$ cat config.mk
export PLATFORM = asap7
export DESIGN_NAME = updown_cnt_cascade_flat
export DESIGN_NICKNAME = d
export VERILOG_FILES = /design/src/rtl/updown_cnt_cascade_if.sv /design/src/rtl/updown_cnt_cascade.sv /design/src/flat_wrapper.sv
export SDC_FILE = /design/constraint.sdc
export NUM_CORES = 1
export LEC_CHECK = 0
export ABC_AREA = 1
export BUFFER_PORTS_ARGS = -buffer_cell BUFx4_ASAP7_75t_R
export CAP_MARGIN = 25
export CORE_MARGIN = 1.2
export CORE_UTILIZATION = 49
export CORNER = WC
export CTS_CLUSTER_DIAMETER = 8
export DETAILED_ROUTE_END_ITERATION = 7
export GPL_TIMING_DRIVEN = 0
export PLACE_DENSITY = 0.74
export SYNTH_ARGS = -nofsm -noshare
export SYNTH_HDL_FRONTEND = slang
export SYNTH_SLANG_ARGS = --single-unit
$ cat constraint.sdc
# times in ps, capacitances in fF
create_clock -name clk -period 330 [get_ports clk]
set_input_delay 33 -clock clk [delete_from_list [all_inputs] [get_ports clk]]
set_output_delay 33 -clock clk [all_outputs]
set_load 1 [all_outputs]
$ cat src/rtl/updown_cnt_cascade_if.sv
`default_nettype none
// ============================================================================
// Module   : updown_cnt_cascade_if
// Purpose  : Control/status bundle of one up/down counter stage. The compare
//            signals exist only when CNT_CMP_EN is defined.
// Revision : 1.0  initial release
// ============================================================================
interface updown_cnt_cascade_if #(
   parameter int WIDTH = 8
);
   logic             pl;
   logic [WIDTH-1:0] din;
   logic             en;
   logic             up;
   logic             cin_n;
   logic [WIDTH-1:0] dout;
   logic             tc;
   logic             cout_n;
`ifdef CNT_CMP_EN
   logic [WIDTH-1:0] cmp_val;
   logic             cmp_hit;

   modport master (output pl, din, en, up, cin_n, cmp_val,
                   input  dout, tc, cout_n, cmp_hit);
   modport slave  (input  pl, din, en, up, cin_n, cmp_val,
                   output dout, tc, cout_n, cmp_hit);
`else
   modport master (output pl, din, en, up, cin_n,
                   input  dout, tc, cout_n);
   modport slave  (input  pl, din, en, up, cin_n,
                   output dout, tc, cout_n);
`endif
endinterface
`default_nettype wire

$ cat src/rtl/updown_cnt_cascade.sv
`default_nettype none
// ============================================================================
// Module   : updown_cnt_cascade
// Purpose  : Cascadable up/down counter with load, enable, active-low carry
//            chain and wrap/saturate mode. Optional compare: CNT_CMP_EN.
// Revision : 1.0  initial release
// ============================================================================
module updown_cnt_cascade #(
   parameter int WIDTH    = 8,
   parameter int MAX_VAL  = 2**WIDTH - 1,
   parameter bit SATURATE = 1'b0
) (
   input  wire logic            clk,
   input  wire logic            reset,
   updown_cnt_cascade_if.slave  bus
);

   localparam logic [WIDTH-1:0] MAX_V = WIDTH'(MAX_VAL);

   logic [WIDTH-1:0] count_q;
   logic [WIDTH-1:0] count_d;
   logic [WIDTH-1:0] load_val;
   logic             act;
   logic             term;

   assign act  = bus.en & ~bus.cin_n;
   assign term = bus.up ? (count_q == MAX_V) : (count_q == '0);

   assign bus.dout   = count_q;
   assign bus.tc     = term;
   assign bus.cout_n = ~(act & term);

   // A full-range counter cannot receive an out-of-range load value.
   generate
      if (MAX_VAL == 2**WIDTH - 1) begin : g_no_clamp
         assign load_val = bus.din;
      end else begin : g_clamp
         assign load_val = (bus.din > MAX_V) ? MAX_V : bus.din;
      end
   endgenerate

   always_comb begin
      count_d = count_q;
      if (bus.pl) begin
         count_d = load_val;
      end else if (act) begin
         if (!term) begin
            count_d = bus.up ? (count_q + 1'b1) : (count_q - 1'b1);
         end else if (!SATURATE) begin
            count_d = bus.up ? '0 : MAX_V;
         end
      end
   end

   always_ff @(posedge clk) begin
      if (reset) begin
         count_q <= bus.up ? '0 : MAX_V;
      end else begin
         count_q <= count_d;
      end
   end

`ifdef CNT_CMP_EN
   logic cmp_hit_q;

   always_ff @(posedge clk) begin
      if (reset) begin
         cmp_hit_q <= 1'b0;
      end else begin
         cmp_hit_q <= (count_q == bus.cmp_val);
      end
   end

   assign bus.cmp_hit = cmp_hit_q;
`endif

endmodule
`default_nettype wire

$ cat src/flat_wrapper.sv
// flat-port wrapper written by rule: the top's interface ports become plain ports
module updown_cnt_cascade_flat 
#(
   parameter int WIDTH    = 8,
   parameter int MAX_VAL  = 2**WIDTH - 1,
   parameter bit SATURATE = 1'b0
)
  (clk, reset, bus_pl, bus_din, bus_en, bus_up, bus_cin_n, bus_dout, bus_tc, bus_cout_n);
  updown_cnt_cascade_if #(.WIDTH(WIDTH)) bus_i ();
  input  wire logic clk;
  input  wire logic reset;
  input wire logic [$bits(bus_i.pl)-1:0] bus_pl;
  input wire logic [$bits(bus_i.din)-1:0] bus_din;
  input wire logic [$bits(bus_i.en)-1:0] bus_en;
  input wire logic [$bits(bus_i.up)-1:0] bus_up;
  input wire logic [$bits(bus_i.cin_n)-1:0] bus_cin_n;
  output wire logic [$bits(bus_i.dout)-1:0] bus_dout;
  output wire logic [$bits(bus_i.tc)-1:0] bus_tc;
  output wire logic [$bits(bus_i.cout_n)-1:0] bus_cout_n;
  assign bus_i.pl = bus_pl;
  assign bus_i.din = bus_din;
  assign bus_i.en = bus_en;
  assign bus_i.up = bus_up;
  assign bus_i.cin_n = bus_cin_n;
  assign bus_dout = bus_i.dout;
  assign bus_tc = bus_i.tc;
  assign bus_cout_n = bus_i.cout_n;
  updown_cnt_cascade #(.WIDTH(WIDTH), .MAX_VAL(MAX_VAL), .SATURATE(SATURATE)) u_core (.clk(clk), .reset(reset), .bus(bus_i));
endmodule
* Word-level counts from Yosys, hierarchy flattened *
Cells that the tools add are included.

cells by class
  reduce and logical (&&, ||, !) cells = 2
  $add $sub $neg = 2
  eq/ne operators = 1
  bitwise gates (word level) = 4
  multiplexer cells = 7

operators by type and width
  kind                 count
  $mux 8               6
  $add 8x1->8 const B  1
  $eq 8x8->1 const B   1
  $logic_not 8->1      1
  $sub 8x1->8 const B  1
  $reduce_bool 3->1    1
  $and 1x1->1          2
  $not 1->1            2
  $mux 1               1

word-level totals
  input port bits = 14
  logic and storage cells = 17
  output and inout port bits = 10
  bits in registers = 8

* Depth between registers and ports, before layout *
Gate-level depths: netlist of run 1.

  depth after elaboration = 6
  depth in mapped cells = 8
  mapped depth without buffers = 8

* Worst setup path after synthesis of run 1 *
OpenSTA, ideal clock, no wires.

  kind = register to register
  start point = register u_core.count_q[1], in the netlist u_core.bus.dout[1]
  end point = register u_core.count_q[4], in the netlist u_core.bus.dout[4]
  data required time = 300.0 ps
  cell stages (with the launch flop) = 8
  arrival time = 348.8 ps
  buffers on the path = 0
  period minus slack after synthesis = 378.8 ps
  setup slack = -48.8 ps
  cells stage by stage = DFFHQNx1 > FAx1 > INVx1 > AOI21x1 > AO21x1 > XOR2x1 > NOR2x1 > OAI21x1

between the ends
  cells in the longest elaborated chain, start to end = 6
  elaborated cells between the ends (all ways) = 10
  those cells by class = add/sub (2); eq/ne (1); mux (6); reduce/logical (1)

ends and longest elaborated chain
  item                                 RTL line                                            RTL
  from (decl)                          updown_cnt_cascade.sv:20                            logic [WIDTH-1:0] count_q;
  from (signal assigned)               updown_cnt_cascade.sv:57                            count_q <= bus.up ? '0 : MAX_V;
  from (signal assigned)               updown_cnt_cascade.sv:59                            count_q <= count_d;
  $sub 8x1->8 (tied with other cells)  updown_cnt_cascade.sv:48                            count_d = bus.up ? (count_q + 1'b1) : (count_q - 1'b1);
  $mux 8 or $mux 1 (tied branches)     updown_cnt_cascade.sv:48, updown_cnt_cascade.sv:27
  $mux 8 (*)                           updown_cnt_cascade.sv:47                            if (!term) begin
  $mux 8 (*)                           updown_cnt_cascade.sv:46                            end else if (act) begin
  $mux 8 (*)                           updown_cnt_cascade.sv:44                            if (bus.pl) begin
  $mux 8 (*)                           updown_cnt_cascade.sv:56                            if (reset) begin

Every way passes the cells marked *; elsewhere a longest branch is shown, timed or not. The select of a mux whose other input is x is not followed.
A chain may end at the register's enable or synchronous reset.

* Final worst setup path of run 1 *
  start point = register u_core.count_q[2], in the netlist u_core.bus.dout[2]
  end point = output port bus_cout_n

between the ends
  cells in the longest elaborated chain, start to end = 4
  elaborated cells between the ends (all ways) = 5
  those cells by class = eq/ne (1); mux (1); bitwise (2); reduce/logical (1)

ends and longest elaborated chain
  item                                           RTL line                  RTL
  $eq 8x8->1 or $logic_not 8->1 (tied branches)  updown_cnt_cascade.sv:27  assign term = bus.up ? (count_q == MAX_V) : (count_q == '0);
  $mux 1 (*)                                     updown_cnt_cascade.sv:27
  $and 1x1->1 (*)                                updown_cnt_cascade.sv:31  assign bus.cout_n = ~(act & term);
  $not 1->1 (*)                                  updown_cnt_cascade.sv:31
  to (decl)                                      flat_wrapper.sv:19        output wire logic [$bits(bus_i.cout_n)-1:0] bus_cout_n;

Every way passes the cells marked *; elsewhere a longest branch is shown, timed or not.

==> results by group, run 1 <==
Pwr
  – Share of power burned in the clock network: roughly 13%
  – Switching Power: 0.0441 mW
  – Logic gate share of total power: 61.8%
  – Final Total Pwr: about 0.11 mW
  – Switch share: around two fifths
  – Reg power frac: between 20% and 30%
  – Internal Pwr Total: 0.0705 mW
  – Leakage component of the power: 219 nW
  – Peak supply drop: approximately 3000 uV
  – Power density over the cells: between 6000 and 7000 mW/mm^2

STA
  – Relative slew slack: 74.1%
  – Min Tclk post-route: ~380 ps
  – Setup Skew: 1.28 ps
  – Finish-stage setup viols: 8
  – Achievable Freq: between 2000 and 3000 MHz
  – Measured slew at the worst slew-check pin: a little over 80 ps
  – Final period utilization: 115%
  – Final critical-path setup slack: -49.3 ps
  – Final Max Tran Viols: 0
  – Total count of hold-check failures in the final report: 0
  – Setup repair after global routing missed its margin: yes

Cells and area
  – Layout area overhead: 40.8%
  – Antenna cells: 0
  – Design area: around 19 sq um
  – Final Core Density: about 76%
  – Number of filler cells placed in the layout: about 130
  – Flip-flop count of the largest register, all copies and words added: 8
  – Number of nets at the end of the flow: 183
  – Final non-filler cell total: 202
  – Fraction of layout cells with a size suffix above 1: between 50% and 60%

Synth
  – Total of warnings raised by yosys: 1
  – Sequential share of the synthesized area: roughly 17%
  – Mapped Area: ~14 sq um
  – Synthesized net count: 138
  – Number of cells produced by synthesis: approximately 120
  – Count of cell types in the netlist: 22
  – Number of flip-flops and latches in the synthesized netlist: 8
  – Mean instance size in the synthesized netlist: between 0.1 and 0.15 sq um

Clocking
  – Clk buf depth: 2
  – H-tree lvl count: 1
  – Post-CTS clock slew at the launch and capture registers of the worst setup and hold paths: between 20 and 25 ps
  – Clock sinks: 8
  – Clock latency on the worst-skew pair: 55 ps
  – Library cell used as clock root buffer: BUFx2
  – Total clock buffers created by CTS: 3
  – TritonCTS clock tree: built

Placed design
  – Post-Place Cells: approximately 180
  – Worst setup slack after placement: -67.0 ps
  – Total placed instance area: roughly 17 sq um
  – Number of port buffers: 23
  – Post-DP HPWL: between 200 and 250 microns
  – Placer Congestion: 0.467

GRT
  – Vias in the first global route: roughly 1200
  – Global routing usage summed across all routing layers: between 6 and 7%
  – Global-route wire length before repair: slightly above 500 microns
  – Residual overflow from global routing: 0
  – Largest net degree at the start of global routing: 11

Worst hold path
  – Kind of path behind the tightest hold check: in -> reg

Die
  – Initial core utilization: about 54%
  – Count of boundary I/O pins: 24
  – Die area: ~59 sq um
  – Horizontal die dimension: around 7.7 microns
  – Std-Cell Core Area: between 20 and 30 sq um
  – Die outline height: between 7 and 8 microns
  – Row count: 18

Outcome
  – Failing checks: setup timing
  – Result of the run: finished with violations

Drt
  – M4 wire length: roughly 17 microns
  – Length of routed wiring on M2: 118 microns
  – Number of remaining DRC errors: 0
  – Post-route antenna net violation count: 0
  – Amount of wire on M3 after detailed routing: ~150 microns
  – Total number of vias: 1197
  – Detailed-router iteration count before antenna repair: 2
  – Final routed wire length divided by cell count: 1.54 microns
  – Number of design-rule violations left by the first detailed-router iteration: 14
  – Vias per Instance: between 5 and 6
  – Routed wire length: roughly 310 microns

Critical path
  – Worst Setup Start Kind: flop
  – Worst endpoint data arrival time: 346 ps
  – Data required time at the worst endpoint: between 200 and 300 ps
  – Class of the most critical setup path: reg -> out
  – Crit path max fanout: 4
  – Crit path capture type: primary output

Flow run
  – Max Cap Viol: 0
-- metal layers --
metal / part of all wire [%] / vias to the layer above / global-route usage (%)
M1: - / 473 / -
M3: 49 / 53 / 14.1
M6: 0 / 0 / 0
M7: 0 / - / 0
M4: 5.5 / 20 / 1.41
M5: 6.8 / 0 / 3.11
M2: 38 / 651 / 14.7
-- worst max-delay path, cell delays in order (launching register included) --
cell      delay, ps
DFFHQNx1         93
INVx2            28
NAND2x2          25
NOR2x1           18
AND4x1           47
AO21x1           33
NAND2x1          18
BUFx4f           28
-- synth_stat cells --
master | instances | area share (%)
BUFx12f | 1 | 1.9
OA21x2 | 12 | 9.1
INVx2 | 1 | 0.43
XNOR2x2 | 3 | 3.6
NOR2x1 | 15 | 9.7
AND4x1 | 1 | 0.76
AOI21x1 | 5 | 4.3
XOR2x2 | 4 | 4.7
DFFHQNx1 | 8 | 17
XOR2x1 | 2 | 2.6
BUFx2 | 2 | 1.1
AO221x1 | 1 | 1.1
AND3x1 | 1 | 0.65
AO21x1 | 5 | 3.2
NAND2x2 | 2 | 2.2
OAI21x1 | 17 | 15
FAx1 | 1 | 1.5
AND5x1 | 1 | 0.86
INVx1 | 19 | 6.1
NAND2x1 | 12 | 7.8
BUFx3 | 1 | 0.65
AND2x2 | 9 | 5.8
-- cells in the final DEF, fill, tap and decap left out, types with 5 or more instances in the layout --
master and count:
BUFx4 22, OAI21x1 17, INVx1 16, NOR2x1 14
BUFx2 14, OA21x2 12, NAND2x1 10, DFFHQNx1 8
AND2x2 7, BUFx3 6, AO21x1 5, AOI21x1 5
-- kinds of logic after synthesis --
family	count (synthesis)	share of synthesized area, %
AND/OR/NAND/NOR	41	27.7
adder cells (fa/ha/maj)	1	1.51
AO/OA/AOI/OAI	40	32.4
XOR/XNOR	9	10.9
flip-flops	8	17.3
buffers and inverters	24	10.2
-- final timing paths --
kind	startpoint	endpoint	slack, ps	depth (start not counted)
worst max-delay path	u_core.bus.dout[2]	bus_cout_n	-49	7
worst max register to register	u_core.bus.dout[0]	u_core.bus.dout[4]	-42	8
worst min register to register	u_core.bus.dout[7]	u_core.bus.dout[7]	122	2
worst min-delay path	bus_din[4]	u_core.bus.dout[4]	21	3
-- power by group through the flow --
stage | clock, mW | sequential, mW | combinational [mW]
detailed placement | 0 | 0.0319 | 0.0563
floorplan | 0 | 0.0311 | 0.0435
global route | 0.0156 | 0.0292 | 0.0744
finish | 0.0149 | 0.0290 | 0.0709
CTS | 0.0146 | 0.0290 | 0.0693
global placement | 0 | 0.0319 | 0.0557
-- stage by stage --
stage	TNS [ps]	hold slack, ps
floorplan	-62.5	40.1
global placement	-244	84.5
detailed placement	-266	84.9
CTS	-209	22.9
global route	-324	20.9
finish	-236	21.5
-- final cells by class --
class | count | area, sq um | area share (%)
Multi-Input combinational cell | 91 | 10.1 | 53.0
Timing Repair Buffer | 41 | 3.97 | 20.8
Sequential cell | 8 | 2.33 | 12.3
Tap cell | 36 | 1.05 | 5.52
Inverter | 20 | 0.948 | 4.98
Buffer | 3 | 0.423 | 2.22
Clock buffer | 3 | 0.219 | 1.15
-- what timing repair did --
item	4_1_cts	5_1_grt
hold buffers	0	0
setup buffers	17	1
pin swaps	14	5
resized for setup	12	2
setup endpoints to repair	8	8
Power figures use the tool's default switching activity.
==> run 2: changes to the inputs <==
Settings changed: GPL_TIMING_DRIVEN 0 to unset.
==> results by group, run 2 (synthesized netlist as in run 1, its figures left out) <==
Cells and area
  – Number of nets at the end of the flow: 200
  – Fraction of layout cells with a size suffix above 1: a little over half
  – Most common library cell in the layout ignoring fill and taps: BUFx2
  – Antenna cells: 0
  – Layout area overhead: 50.7%
  – Final Core Density: around four fifths
  – Final non-filler cell total: roughly 220
  – Commonest cells after routing, fill and taps aside: BUFx2 (23), BUFx4 (21), INVx1 (18)
  – Flip-flop count of the largest register, all copies and words added: 8
  – Design area: between 20 and 25 sq um

Critical path
  – Worst setup slack for register-to-register paths: -29 ps
  – Worst Setup Start Kind: flop
  – Last element of the critical path: bus_cout_n
  – Endpoint of the lowest-slack register-to-register path: u_core.bus.dout[4]
  – Class of the most critical setup path: reg -> out
  – Crit path capture type: primary output
  – Critical register-to-register path startpoint: u_core.bus.dout[0]
  – Logic depth of the worst path, buffers included: 6
  – Cell family contributing the most delay on the critical path: simple AND/OR/NAND/NOR gates
  – Critical-path cell with the highest stage delay: DFFHQNx1
  – Critical Path Start: u_core.bus.dout[0]
  – Worst endpoint data arrival time: between 300 and 400 ps
  – Buf/Inv on CP: 2
  – Data required time at the worst endpoint: about 300 ps
  – Count of cells along the worst register-to-register path: 8
  – Crit path max fanout: 4
  – Cell-by-cell listing of the critical path: INVx1, AND3x1, AND4x1, AO21x1, NAND2x1, BUFx4f
  – Max incr delay on CP: just over 80 ps

Die
  – Count of boundary I/O pins: 24
  – Std-Cell Core Area: approximately 25 sq um
  – Die area: just under 60 sq um
  – Die outline height: roughly 7.7 microns
  – Horizontal die dimension: roughly 7.7 microns
  – Row count: 18
  – Initial core utilization: 53.6%

STA
  – Relative slew slack: 75.5%
  – Setup Skew: between 0.7 and 0.8 ps
  – Final critical-path setup slack: -47.5 ps
  – Measured slew at the worst slew-check pin: slightly below 80 ps
  – Finish-stage setup viols: 7
  – Final Max Tran Viols: 0
  – Setup repair after global routing missed its margin: yes
  – Final period utilization: 114%
  – Total count of hold-check failures in the final report: 0
  – Smallest hold slack: about 20 ps
  – Min Tclk post-route: between 300 and 400 ps
  – Achievable Freq: between 2000 and 3000 MHz

Drt
  – Total number of vias: ~1300
  – Post-route antenna net violation count: 0
  – Number of remaining DRC errors: 0
  – Vias per Instance: about 5.7
  – Final routed wire length divided by cell count: 1.49 microns
  – Routed wire length: about 330 microns
  – Detailed-router iteration count before antenna repair: 3
  – Number of design-rule violations left by the first detailed-router iteration: 25

GRT
  – M3 usage in global routing: ~15%
  – Highest-utilization routing layer at the global route stage: M2
  – Global-route wire length before repair: 566 microns
  – Global routing usage summed across all routing layers: 7.48%
  – Vias in the first global route: around 1300
  – M4 usage in global routing: under 10%
  – Largest net degree at the start of global routing: 12
  – Residual overflow from global routing: 0
  – M2 routing resource usage after global routing: between 10% and 20%

Placed design
  – Post-Place Cells: between 200 and 250
  – Total placed instance area: roughly 18 sq um
  – Post-DP HPWL: around 260 microns
  – Placer Congestion: between 0.4 and 0.5
  – Number of port buffers: 23

Clocking
  – Clock sinks: 8
  – TritonCTS clock tree: built
  – H-tree lvl count: 1
  – Clk buf depth: 2
  – Library cell used as clock root buffer: BUFx2
  – Total clock buffers created by CTS: 3
  – Post-CTS clock slew at the launch and capture registers of the worst setup and hold paths: roughly 26 ps
  – Clock latency on the worst-skew pair: approximately 54 ps
  – CTS hold repair buffers: 0

Pwr
  – Share of power burned in the clock network: roughly an eighth
  – Power density over the cells: 5980 mW/mm^2
  – Logic gate share of total power: between 60% and 70%
  – Internal Pwr Total: roughly 0.076 mW
  – Peak supply drop: ~2800 uV
  – Switching Power: around 0.046 mW
  – Reg power frac: around a quarter
  – Final Total Pwr: about 0.12 mW
  – Leakage component of the power: ~240 nW
  – Switch share: about 37%

Flow run
  – Max Cap Viol: 0

Worst hold path
  – Kind of path behind the tightest hold check: in -> reg
  – Cells on Worst Hold Path: 3

Outcome
  – Result of the run: finished with violations
  – Failing checks: setup timing
run 2: cell count changes in the layout (fill, tap and decap cells not counted), sizes merged:
cell,change
BUF,+17
run 2: cell type report:
cell class	count	area, sq um
Clock buffer	3	0.219
Fill cell	132	4.83
Inverter	20	0.919
Multi-Input combinational cell	91	10.1
Sequential cell	8	2.33
Tap cell	36	1.05
Timing Repair Buffer	61	5.70
run 2: stage by stage:
step           TNS, ps  setup WS [ps]
2_1_floorplan    -62.5          -40.5
3_3_place_gp     -71.1          -18.5
3_5_place_dp     -95.5          -24.1
4_1_cts           -170          -43.3
5_1_grt           -272          -58.2
6_report          -178          -47.5
run 2: repair_timing:
action / in CTS / in global routing
endpoints found under the hold margin: 0 / 0
gates resized for setup: 14 / 11
setup endpoints to repair: 7 / 9
setup buffers: 12 / 0
pin swaps: 16 / 12
run 2: worst min-delay path by stage:
| stage | from | to |
|---|---|---|
| floorplan | bus_pl | u_core.bus.dout[6] |
| global placement | bus_din[4] | u_core.bus.dout[4] |
| detailed placement | bus_din[2] | u_core.bus.dout[2] |
| CTS | bus_din[4] | u_core.bus.dout[4] |
| global route | bus_din[4] | u_core.bus.dout[4] |
| finish | bus_din[4] | u_core.bus.dout[4] |
run 2: routing by layer:
metal	share of wire, %	routed length, microns	vias to the layer above
M1	-	-	508
M2	35	115	644
M3	48	156	79
M4	11	37	20
M5	5.5	18	0
M6	0	0	0
M7	0	0	-
run 2: power groups by stage:
stage | clock [mW] | combinational, mW | sequential, mW
floorplan | 0 | 0.0435 | 0.0311
global placement | 0 | 0.0647 | 0.0310
detailed placement | 0 | 0.0652 | 0.0312
CTS | 0.0148 | 0.0756 | 0.0290
global route | 0.0157 | 0.0818 | 0.0293
finish | 0.0149 | 0.0779 | 0.0290
run 2: worst reg2reg max path, stage delays in order, from the launching register on:
cell	delay [ps]
DFFHQNx1	82
BUFx2	43
FAx1	39
INVx1	27
AOI21x1	37
AO21x1	41
XOR2x1	36
NOR2x1	19
OAI21x1	18
